$ cat src/rtl/uart_tx_framer.sv
// uart_tx_framer
// Serial transmit engine for the UART datapath. Accepts one parallel word per
// Transmit_Start request and sends it on Tx as a frame:
//   start (0), data MSB-first, optional even parity, STOP_BITS stop bits (1).
// Every bit is held for CLKS_PER_BIT cycles of Clk.
//
// Optional feature: define UART_TX_BREAK_EN to add the Send_Break input, which
// holds Tx low for one full frame time to signal a line break.
//
// Ports:
//   Clk            clock, all logic on posedge
//   Rst            synchronous reset, active low
//   Tx_Data        word to send, sampled only when a request is accepted
//   Transmit_Start level request to send Tx_Data
//   CTS            high = peer ready; gates acceptance only
//   Send_Break     (UART_TX_BREAK_EN only) request a break frame
//   Tx             serial line, idles high
//   Tx_Busy        high while a frame is on the line
//   Tx_Done        one-cycle pulse when a frame completes
//
// state    | meaning
// ---------+-----------------------------------------------
// S_IDLE   | line high, waiting for an armed request
// S_START  | start bit (Tx low)
// S_DATA   | data bits, MSB first
// S_PARITY | even parity bit (only when PARITY_BIT = 1)
// S_STOP   | stop bits (Tx high)
// S_BREAK  | break condition, Tx low for TX_BITS bit periods

module uart_tx_framer #(
  parameter int DATA_BITS    = 8,
  parameter int PARITY_BIT   = 1,
  parameter int STOP_BITS    = 2,
  parameter int CLKS_PER_BIT = 1
) (
  input  logic                 Clk,
  input  logic                 Rst,
  input  logic [DATA_BITS-1:0] Tx_Data,
  input  logic                 Transmit_Start,
  input  logic                 CTS,
`ifdef UART_TX_BREAK_EN
  input  logic                 Send_Break,
`endif
  output logic                 Tx,
  output logic                 Tx_Busy,
  output logic                 Tx_Done
);

  localparam int TX_BITS = 1 + DATA_BITS + PARITY_BIT + STOP_BITS;
  localparam int BAUD_W  = (CLKS_PER_BIT > 1) ? $clog2(CLKS_PER_BIT) : 1;
  localparam int CNT_W   = $clog2(TX_BITS + 1);

  typedef enum logic [2:0] {
    S_IDLE,
    S_START,
    S_DATA,
    S_PARITY,
    S_STOP,
    S_BREAK
  } state_t;

  state_t               state;
  logic [BAUD_W-1:0]    baud_cnt;
  logic [CNT_W-1:0]     bit_cnt;
  logic [DATA_BITS-1:0] shift_reg;
  logic                 parity_q;
  logic                 armed;

  logic baud_last;
  logic brk_req;
  logic req_low;

`ifdef UART_TX_BREAK_EN
  assign brk_req = Send_Break;
`else
  assign brk_req = 1'b0;
`endif

  assign baud_last = (baud_cnt == BAUD_W'(CLKS_PER_BIT - 1));
  // A request (data or break) must be seen low once before another is taken,
  // so a level held high through a frame yields only one frame.
  assign req_low   = !Transmit_Start && !brk_req;

  always_ff @(posedge Clk) begin
    if (!Rst) begin
      state     <= S_IDLE;
      baud_cnt  <= '0;
      bit_cnt   <= '0;
      shift_reg <= '0;
      parity_q  <= 1'b0;
      armed     <= 1'b1;
      Tx        <= 1'b1;
      Tx_Busy   <= 1'b0;
      Tx_Done   <= 1'b0;
    end else begin
      Tx_Done <= 1'b0;
      if (req_low) armed <= 1'b1;

      case (state)
        S_IDLE: begin
          baud_cnt <= '0;
          bit_cnt  <= '0;
          // Break has priority and ignores CTS.
          if (armed && brk_req) begin
            state   <= S_BREAK;
            Tx      <= 1'b0;
            Tx_Busy <= 1'b1;
            armed   <= 1'b0;
          end else if (armed && Transmit_Start && CTS) begin
            shift_reg <= Tx_Data;
            parity_q  <= ^Tx_Data;
            state     <= S_START;
            Tx        <= 1'b0;
            Tx_Busy   <= 1'b1;
            armed     <= 1'b0;
          end
        end

        S_START: begin
          if (baud_last) begin
            baud_cnt  <= '0;
            bit_cnt   <= '0;
            Tx        <= shift_reg[DATA_BITS-1];
            shift_reg <= shift_reg << 1;
            state     <= S_DATA;
          end else begin
            baud_cnt <= baud_cnt + BAUD_W'(1);
          end
        end

        S_DATA: begin
          if (baud_last) begin
            baud_cnt <= '0;
            if (bit_cnt == CNT_W'(DATA_BITS - 1)) begin
              bit_cnt <= '0;
              if (PARITY_BIT != 0) begin
                state <= S_PARITY;
                Tx    <= parity_q;
              end else begin
                state <= S_STOP;
                Tx    <= 1'b1;
              end
            end else begin
              bit_cnt   <= bit_cnt + CNT_W'(1);
              Tx        <= shift_reg[DATA_BITS-1];
              shift_reg <= shift_reg << 1;
            end
          end else begin
            baud_cnt <= baud_cnt + BAUD_W'(1);
          end
        end

        S_PARITY: begin
          if (baud_last) begin
            baud_cnt <= '0;
            bit_cnt  <= '0;
            state    <= S_STOP;
            Tx       <= 1'b1;
          end else begin
            baud_cnt <= baud_cnt + BAUD_W'(1);
          end
        end

        S_STOP: begin
          if (baud_last) begin
            baud_cnt <= '0;
            if (bit_cnt == CNT_W'(STOP_BITS - 1)) begin
              bit_cnt <= '0;
              state   <= S_IDLE;
              Tx      <= 1'b1;
              Tx_Busy <= 1'b0;
              Tx_Done <= 1'b1;
            end else begin
              bit_cnt <= bit_cnt + CNT_W'(1);
            end
          end else begin
            baud_cnt <= baud_cnt + BAUD_W'(1);
          end
        end

        S_BREAK: begin
          if (baud_last) begin
            baud_cnt <= '0;
            if (bit_cnt == CNT_W'(TX_BITS - 1)) begin
              bit_cnt <= '0;
              state   <= S_IDLE;
              Tx      <= 1'b1;
              Tx_Busy <= 1'b0;
              Tx_Done <= 1'b1;
            end else begin
              bit_cnt <= bit_cnt + CNT_W'(1);
            end
          end else begin
            baud_cnt <= baud_cnt + BAUD_W'(1);
          end
        end

        default: begin
          state   <= S_IDLE;
          Tx      <= 1'b1;
          Tx_Busy <= 1'b0;
        end
      endcase
    end
  end

endmodule

$ cat config.mk
export PLATFORM = ihp-sg13g2
export DESIGN_NAME = uart_tx_framer
export DESIGN_NICKNAME = d
export VERILOG_FILES = /design/src/rtl/uart_tx_framer.sv
export SDC_FILE = /design/constraint.sdc
export NUM_CORES = 1
export LEC_CHECK = 0
export ABC_AREA = 1
export BUFFER_PORTS_ARGS = -buffer_cell sg13g2_buf_2
export CAP_MARGIN = 40
export CORE_AREA = 18 18 83 86
export CTS_BUF_LIST = sg13g2_buf_2
export DETAILED_ROUTE_END_ITERATION = 8
export DIE_AREA = 0 0 101 104
export PLACE_DENSITY = 0.9
export SYNTH_ARGS = -nofsm -noshare
export SYNTH_HDL_FRONTEND = slang
export SYNTH_SLANG_ARGS = --single-unit
$ cat constraint.sdc
create_clock -name Clk -period 1.33 [get_ports Clk]
set_clock_uncertainty 0.05 [all_clocks]
set_input_delay 0.133 -clock Clk [delete_from_list [all_inputs] [get_ports Clk]]
set_output_delay 0.133 -clock Clk [all_outputs]
set_load 0.05 [all_outputs]
==> results of run 1 <==
worst paths after layout:
path	end	from
worst min-delay path	armed	Rst
worst max register to register	shift_reg[4]	state[0]
worst max-delay path	shift_reg[4]	state[0]
worst min register to register	Tx_Busy	Tx_Busy
cells by family after synthesis:
logic type | count (synthesis) | synth area share
compound gates | 22 | 0.0868
xor+xnor | 7 | 0.0423
buf+inv | 27 | 0.133
flops | 20 | 0.408
other cells | 1 | 0.00302
simple gates | 87 | 0.327
report_power, final:
| group | switching (mW) | internal, mW |
|---|---|---|
| clock network | 0.121 | 0.0747 |
| logic | 0.557 | 0.362 |
| registers | 0.0988 | 1.09 |
| total | 0.777 | 1.53 |
worst max-delay path, stage by stage (launching register included):
cell and delay, ns:
sg13g2_dfrbpq_1 0.24, sg13g2_buf_1 0.14, sg13g2_nor3_1 0.12, sg13g2_nand2_1 0.09, sg13g2_nand3_1 0.06, sg13g2_buf_1 0.15
sg13g2_nor2_1 0.09, sg13g2_nor3_2 0.09
layout make-up:
type,count,area share
tie cells,20,0.0555
clock buffers,5,0.0173
multi-input cells,116,0.419
flip-flops and latches,20,0.375
inverters,21,0.0576
repair buffers,21,0.0749
per-layer routing:
layer,GRT usage,wire [um]
Metal2,0.150,2060
Metal5,0,0
Metal3,0.0703,1400
Metal4,0.00189,107
synth_stat cells, drive strengths merged, types with 2 or more instances:
master and count:
nand2b 2, nor3 13, nor2 24, nand3 10
a21oi 9, nor2b 6, xnor2 7, o21ai 10
a22oi 2, inv 21, nand2 30, buf 6
dfrbpq 20
repair_timing:
item,4_1_cts,5_1_grt
setup endpoints to repair,0,5
resized for setup,0,1
hold buffers,0,0
stage by stage:
| stage | utilization | cells | hold WS, ns |
|---|---|---|---|
| after floorplan | - | 183 | 0.148 |
| after global placement | 0.621 | 198 | 0.264 |
| after CTS | 0.632 | 203 | 0.0801 |
| final | 0.633 | 203 | 0.0854 |
| after detailed placement | 0.621 | 198 | 0.234 |
| after global routing | 0.633 | 203 | 0.0705 |
placed cells by master, fill, tap and decap left out, types with 7 or more instances in the layout:
cell	count
sg13g2_nor2_1	23
sg13g2_nand2_1	23
sg13g2_tiehi	20
sg13g2_buf_2	20
sg13g2_dfrbpq_1	19
sg13g2_inv_1	15
sg13g2_nand3_1	10
sg13g2_o21ai_1	10
sg13g2_a21oi_1	9
sg13g2_nor3_2	8
sg13g2_nand2_2	7
sg13g2_xnor2_1	7
==> qor.csv, run 1 <==
metric;value;unit
grt_pass1_wl;6060;um
final-setup-viol-count;0;
route.detailed.drc;0;
routed_wire_length_per_instance;17.6;um
post-synth-top-area-cell;sg13g2_dfrbpq_1;
first_global_vias;1082;
buffer_ports.inserted;14;
antenna_cells;0;
clock_buffer_count_from_cts;5;
synth_area_per_cell;14.6;um2
nFillCells;227;
critPathRequiredTime;1.35;ns
num_io_pins;15;
largest_net_degree_at_the_start_of_global_routing;9;
power_density;882;mW/mm2
lkg_pwr;106;nW
synth_seq_area_share;0.408;
peakVddDrop;5260;uV
syn_to_final_growth;8.84;%
data_arrival_time_at_the_worst_slack_endpoint;1.18;ns
hold_path_depth;2;
largest_register_ff_count;8;
post_dp_cell_area;0.00257;mm2
final_cell_area;0.00261;mm2
drt_first_pass_iters;4;
dieArea;0.0105;mm2
tritoncts_clock_tree;built;
total_negative_setup_slacks;0;ns
slew_viol_final;0;
post-route-period-util;0.869;
fmax;865;MHz
cts_post_setup_buffers_inserted;0;
number_of_max_fanout_violations_in_the_final_report;0;
gp_congestion;0.475;
final_nets;217;
maxSlewHeadroom;0.917;
rsz0062_at_grt;no;
core_region_area;0.00413;mm2
row_count;17;
drt_iter0_drc;67;
dr_total_vias;1091;
critPathKind;reg -> reg;
placement.setup.worst_slack;0.180;ns
drtAntennaViolNets;0;
worstHoldPathType;in -> reg;
synth.distinct_cells;26;
worst_r2r_path_depth;7;
startpoint_type;register;
worst-path-max-fanout;7;
cells_after_synthesis;164;
synth_area_leaders;sg13g2_dfrbpq_1, sg13g2_nand2_1, sg13g2_nor2_1, sg13g2_nor3_2, sg13g2_xnor2_1;
chip_width;101;um
total_overflow_reported_by_the_global_router;0;
synth-warning-count;1;
drt-vias-per-instance;5.37;
tap_cells;0;
multi_input_comb_area;0.00110;mm2
die_height;104;um
final_layout_size_suffix_gt1_frac;0.222;
kind_of_end_point_of_the_critical_path;register;
post_synth_instance_area;0.00240;mm2
h-tree-depth;2;
timing.max_cap.violations;0;
hold_viol;0;
final_period_minus_worst_setup_slack;1.16;ns
start_util;0.581;
grt_antenna_before_repair;0;
tightestPinTransition;0.208;ns
ys_ff_latch;20;
ctsRootBufferMaster;sg13g2_buf_2;
clock_latency_on_the_worst_skew_pair;0.19;ns
setup_slack;0.174;ns
finalWirelength;3570;um
synth.top_cell.area_share;0.408;
regToRegSetupSlack;0.17;ns
clk_transition_reported_paths;0.06;ns
result_of_the_run;completed;
ys.flop_type;sg13g2_dfrbpq_1;
totalPowerFinal;2.30;mW
clock-sinks;20;
track_usage;0.0523;
dpl_hpwl;2780;um
deepest_clock_path_buffer_count;2;
layout.area.seq;982;um2
(Power assumes the default switching activity.)
==> inputs of run 2 (changes only) <==
- ABC_CLOCK_PERIOD_IN_PS: unset -> 1300
- clock period: 1.33 -> 1.3 ns (I/O delays scaled with it)
==> qor.csv, run 2 (synthesis gave the netlist of run 1 again) <==
metric;value;unit;change
result_of_the_run;completed;;
layout_common_cells;sg13g2_nor2_1, sg13g2_nand2_1, sg13g2_buf_2;;
die_height;104;um;unchanged
ctsRootBufferMaster;sg13g2_buf_2;;
largest_net_degree_at_the_start_of_global_routing;9;;unchanged
worstHoldPathType;in -> reg;;
peakVddDrop;5500;uV;+4.7%
lkg_pwr;106;nW;about the same
syn_to_final_growth;8.91;%;about the same
track_usage;0.0523;;unchanged
final_core_utilization;0.633;;about the same
start_util;0.581;;unchanged
data_arrival_time_at_the_worst_slack_endpoint;1.16;ns;-0.02 ns
clock-sinks;20;;unchanged
r2r-end;parity_q;;
post-route-period-util;0.873;;+0.00396
grt_pass1_wl;6060;um;unchanged
antenna_cells;0;;unchanged
nFillCells;226;;-0.44%
hold_path_startpoint;Rst;;
total_overflow_reported_by_the_global_router;0;;unchanged
route.layer.metal2.wl;2080;um;+0.87%
timing.max_cap.violations;0;;unchanged
crit_path_top_delay_cell;sg13g2_dfrbpq_1;;
tap_cells;0;;unchanged
number_of_max_fanout_violations_in_the_final_report;0;;unchanged
hold_viol;0;;unchanged
path_buf_inv;2;;unchanged
drt-vias-per-instance;5.36;;-0.18%
startpoint_type;register;;
power_density;904;mW/mm2;+2.5%
buffer_ports.inserted;14;;unchanged
dieArea;0.0105;mm2;unchanged
largest_register_ff_count;8;;unchanged
worst_r2r_path_depth;6;;-1
maxSlewHeadroom;0.917;;unchanged
clock_latency_on_the_worst_skew_pair;0.19;ns;about the same
dr_total_vias;1089;;-0.18%
post-place-cells;198;;unchanged
final_layout_size_suffix_gt1_frac;0.227;;+0.00493
routed_wire_length_per_instance;17.6;um;+0.36%
h-tree-depth;2;;unchanged
post_layout_nonfiller_instances;203;;unchanged
num_io_pins;15;;unchanged
drt_iter0_drc;66;;-1.5%
clk_transition_reported_paths;0.05;ns;about the same
core_region_area;0.00413;mm2;unchanged
holdPathEnd;armed;;
critPathKind;reg -> reg;;
finalWirelength;3580;um;+0.36%
dpl_hpwl;2780;um;unchanged
fmax;881;MHz;+1.8%
critPathRequiredTime;1.32;ns;-0.03 ns
slew_viol_final;0;;unchanged
deepest_clock_path_buffer_count;2;;unchanged
worst-path-max-fanout;5;;-2
hold_path_depth;2;;unchanged
final-setup-viol-count;0;;unchanged
wl_metal4;99;um;-7.5%
rsz0062_at_grt;no;;
grt_antenna_before_repair;0;;unchanged
row_count;17;;unchanged
kind_of_end_point_of_the_critical_path;register;;
metal3_layer_wire_length_in_the_routed_design;1400;um;+0.21%
drt_first_pass_iters;4;;unchanged
drtAntennaViolNets;0;;unchanged
tritoncts_clock_tree;built;;
kind_of_cell_adding_the_most_delay_to_the_critical_path;simple AND/OR/NAND/NOR gates;;
gp_congestion;0.475;;unchanged
clock_buffer_count_from_cts;5;;unchanged
regToRegStartpoint;state[1];;
final_period_minus_worst_setup_slack;1.13;ns;-0.0209 ns
cts_post_setup_buffers_inserted;0;;unchanged
critical_path.cell_chain;buf_1 > nor2_1 > inv_1 > nor3_1 > o21ai_1 > a21oi_1;;
chip_width;101;um;unchanged
tightestPinTransition;0.208;ns;unchanged
regToRegSetupSlack;0.17;ns;about the same
route.detailed.drc;0;;unchanged
timing.hold.ws;0.0823;ns;-0.00312 ns
first_global_vias;1082;;unchanged
final_nets;217;;unchanged
max_stage_delay;0.26;ns;+0.02 ns
total_negative_setup_slacks;0;ns;unchanged
## run 2: cell types whose count changed in the layout (fill, tap and decap cells not counted)
cell          delta
sg13g2_buf_1     -1
sg13g2_buf_2     +1
## run 2: how the worst max path moves through the flow
stage,start,endpoint,depth (start not counted)
floorplan,state[0],shift_reg[5],10
global placement,state[2],shift_reg[2],7
detailed placement,state[2],shift_reg[5],7
CTS,state[2],shift_reg[5],7
global route,state[0],shift_reg[3],8
finish,state[1],parity_q,6
## run 2: final cells by class
| class | count | area, um2 | share of cell area |
|---|---|---|---|
| tie | 20 | 145 | 0.0555 |
| timing repair buffer | 21 | 198 | 0.0756 |
| sequential | 20 | 982 | 0.375 |
| multi-input combinational | 116 | 1100 | 0.419 |
| clock buffer | 5 | 45.4 | 0.0173 |
| inverter | 21 | 151 | 0.0576 |
## run 2: worst register-to-register path, stage by stage, from the launching register on
cell             delay (ns)
sg13g2_dfrbpq_1        0.26
sg13g2_buf_1           0.15
sg13g2_nor2_1          0.10
sg13g2_inv_1           0.08
sg13g2_nor3_1          0.20
sg13g2_o21ai_1         0.10
sg13g2_a21oi_1         0.07
## run 2: timing repair
action,CTS,global route
resized for setup,0,2
setup endpoints to repair,0,8
hold buffers,0,0
## run 2: stage by stage
| step | power [mW] | area [um2] | setup WS [ns] |
|---|---|---|---|
| after global routing | 2.53 | 2620 | 0.0102 |
| after CTS | 2.36 | 2610 | 0.125 |
| after detailed placement | 2.16 | 2570 | 0.150 |
| after global placement | 2.15 | 2570 | 0.165 |
| final | 2.37 | 2620 | 0.165 |
| after floorplan | 2.10 | 2540 | 0.347 |
## run 2: routing by layer
metal,vias up,track usage,share of wire
Metal1,595,-,-
Metal2,470,0.150,0.58
Metal3,24,0.0703,0.39
Metal4,0,0.00189,0.028
Metal5,-,0,0
## run 2: where the power goes
part           internal [mW]  switching, mW
clock                 0.0765          0.125
sequential              1.12          0.101
combinational          0.375          0.571
total                   1.57          0.796
==> inputs of run 3 (changes only) <==
- CORE_AREA: 18 18 83 86 -> 20 20 85 88
- DIE_AREA: 0 0 101 104 -> 0 0 105 108
- GPL_ROUTABILITY_DRIVEN: unset -> 0
- RECOVER_POWER: unset -> 25
==> qor.csv, run 3 (synthesis gave the netlist of run 1 again) <==
metric;value;unit;change
die_height;108;um;+3.8%
drtAntennaViolNets;0;;unchanged
final_nets;217;;unchanged
startpoint_type;register;;
chip_width;105;um;+4.0%
final_layout_size_suffix_gt1_frac;0.197;;-0.0296
clock-sinks;20;;unchanged
dieArea;0.0113;mm2;+8.0%
timing.hold.ws;0.0829;ns;+0.000578 ns
syn_to_final_growth;8.38;%;
antenna_cells;0;;unchanged
worstHoldPathType;in -> reg;;
maxSlewHeadroom;0.899;;-0.0180
dpl_hpwl;2790;um;+0.26%
total_overflow_reported_by_the_global_router;0;;unchanged
timing.max_cap.violations;0;;unchanged
tap_cells;0;;unchanged
drt_iter0_drc;72;;+9.1%
first_global_vias;1073;;-0.83%
worst-path-max-fanout;8;;+3
num_io_pins;15;;unchanged
deepest_clock_path_buffer_count;2;;unchanged
rsz0062_at_grt;no;;
routed_wire_length_per_instance;17.1;um;-3.0%
clock_latency_on_the_worst_skew_pair;0.19;ns;about the same
finalWirelength;3470;um;-3.0%
drt-vias-per-instance;5.16;;-3.9%
critical_path.cell_chain;nor2_2 > nand2_2 > nand2_1 > buf_8 > o21ai_1 > nor2_1 > nor3_2;;
tritoncts_clock_tree;built;;
lkg_pwr;108;nW;+1.8%
fmax;838;MHz;-4.9%
max_stage_delay;0.28;ns;+0.02 ns
largest_net_degree_at_the_start_of_global_routing;9;;unchanged
hold_viol;0;;unchanged
tightestPinTransition;0.253;ns;+0.0451 ns
buffer_ports.inserted;14;;unchanged
grt_pass1_wl;5820;um;-3.9%
kind_of_end_point_of_the_critical_path;register;;
layout_common_cells;sg13g2_nand2_1, sg13g2_nor2_1, sg13g2_dfrbpq_1, sg13g2_tiehi, sg13g2_buf_2;;
peakVddDrop;7450;uV;+35%
start_util;0.577;;-0.00431
total_negative_setup_slacks;0;ns;unchanged
power_density;900;mW/mm2;-0.45%
clock_buffer_count_from_cts;5;;unchanged
final-setup-viol-count;0;;unchanged
largest_register_ff_count;8;;unchanged
final_period_minus_worst_setup_slack;1.19;ns;+0.0581 ns
hold_buffers;0;;unchanged
critPathKind;reg -> reg;;
clk_transition_reported_paths;0.05;ns;about the same
grt_antenna_before_repair;0;;unchanged
drt_first_pass_iters;4;;unchanged
layout.cells.most_common;sg13g2_nand2_1;;
core_region_area;0.00416;mm2;+0.75%
cts_post_setup_buffers_inserted;0;;unchanged
h-tree-depth;2;;unchanged
result_of_the_run;completed;;
number_of_max_fanout_violations_in_the_final_report;0;;unchanged
route.detailed.drc;0;;unchanged
slew_viol_final;0;;unchanged
ctsRootBufferMaster;sg13g2_buf_2;;
track_usage;0.0470;;-0.00532
row_count;17;;unchanged
critPathRequiredTime;1.32;ns;about the same
dr_total_vias;1047;;-3.9%
ctsResizeCount;0;;unchanged
crit_path_top_delay_cell;sg13g2_dfrbpq_1;;
data_arrival_time_at_the_worst_slack_endpoint;1.21;ns;+0.05 ns
post-route-period-util;0.918;;+0.0447
## run 3: changes by cell type in the layout (fill, tap and decap cells not counted)
cell | previous run | this run
sg13g2_buf_1 | 4 | 8
sg13g2_buf_2 | 21 | 17
sg13g2_dfrbpq_1 | 19 | 20
sg13g2_dfrbpq_2 | 1 | 0
sg13g2_nand2_1 | 23 | 24
sg13g2_nand2_2 | 7 | 6
## run 3: layout make-up
type                            count  area (um2)
Fill cell                         226        1560
Multi-Input combinational cell    116        1090
Sequential cell                    20         980
Timing Repair Buffer               21         191
Inverter                           21         151
Tie cell                           20         145
Clock buffer                        5        45.4
## run 3: metrics by stage
| step | util | instance area (um2) | setup slack (ns) | std cells | total power, mW |
|---|---|---|---|---|---|
| finish | 0.625 | 2600 | 0.107 | 203 | 2.34 |
| global route | 0.625 | 2600 | 0.00707 | 203 | 2.50 |
| CTS | 0.627 | 2610 | 0.143 | 203 | 2.37 |
| detailed placement | 0.617 | 2570 | 0.155 | 198 | 2.17 |
| global placement | 0.617 | 2570 | 0.195 | 198 | 2.15 |
| floorplan | - | 2540 | 0.347 | 183 | 2.10 |
## run 3: path summary, 6_finish.rpt
check        startpoint  cells past startpoint           end  slack [ns]
max reg2reg    state[0]                      7  shift_reg[7]        0.11
min          Tx_Data[0]                      3  shift_reg[0]        0.08
min reg2reg     Tx_Busy                      2       Tx_Busy        0.25
max            state[0]                      7  shift_reg[7]        0.11
## run 3: where the power goes
part	internal, mW	switching [mW]
sequential	1.12	0.105
clock	0.0764	0.122
combinational	0.362	0.561
total	1.56	0.788
## run 3: per-layer routing
metal	global-route usage	share of wire	up-vias	routed length [um]
Metal5	0	0	-	0
Metal4	0.000833	0.023	0	80
Metal3	0.0764	0.45	16	1570
Metal2	0.115	0.52	433	1820
Metal1	-	-	598	-
## run 3: critical path: cells and delay by family (launching register included)
family / cells / cell delay [ns]
buffers and inverters: 1 / 0.15
AND/OR/NAND/NOR: 5 / 0.51
AO/OA/AOI/OAI: 1 / 0.10
flip-flops: 1 / 0.28
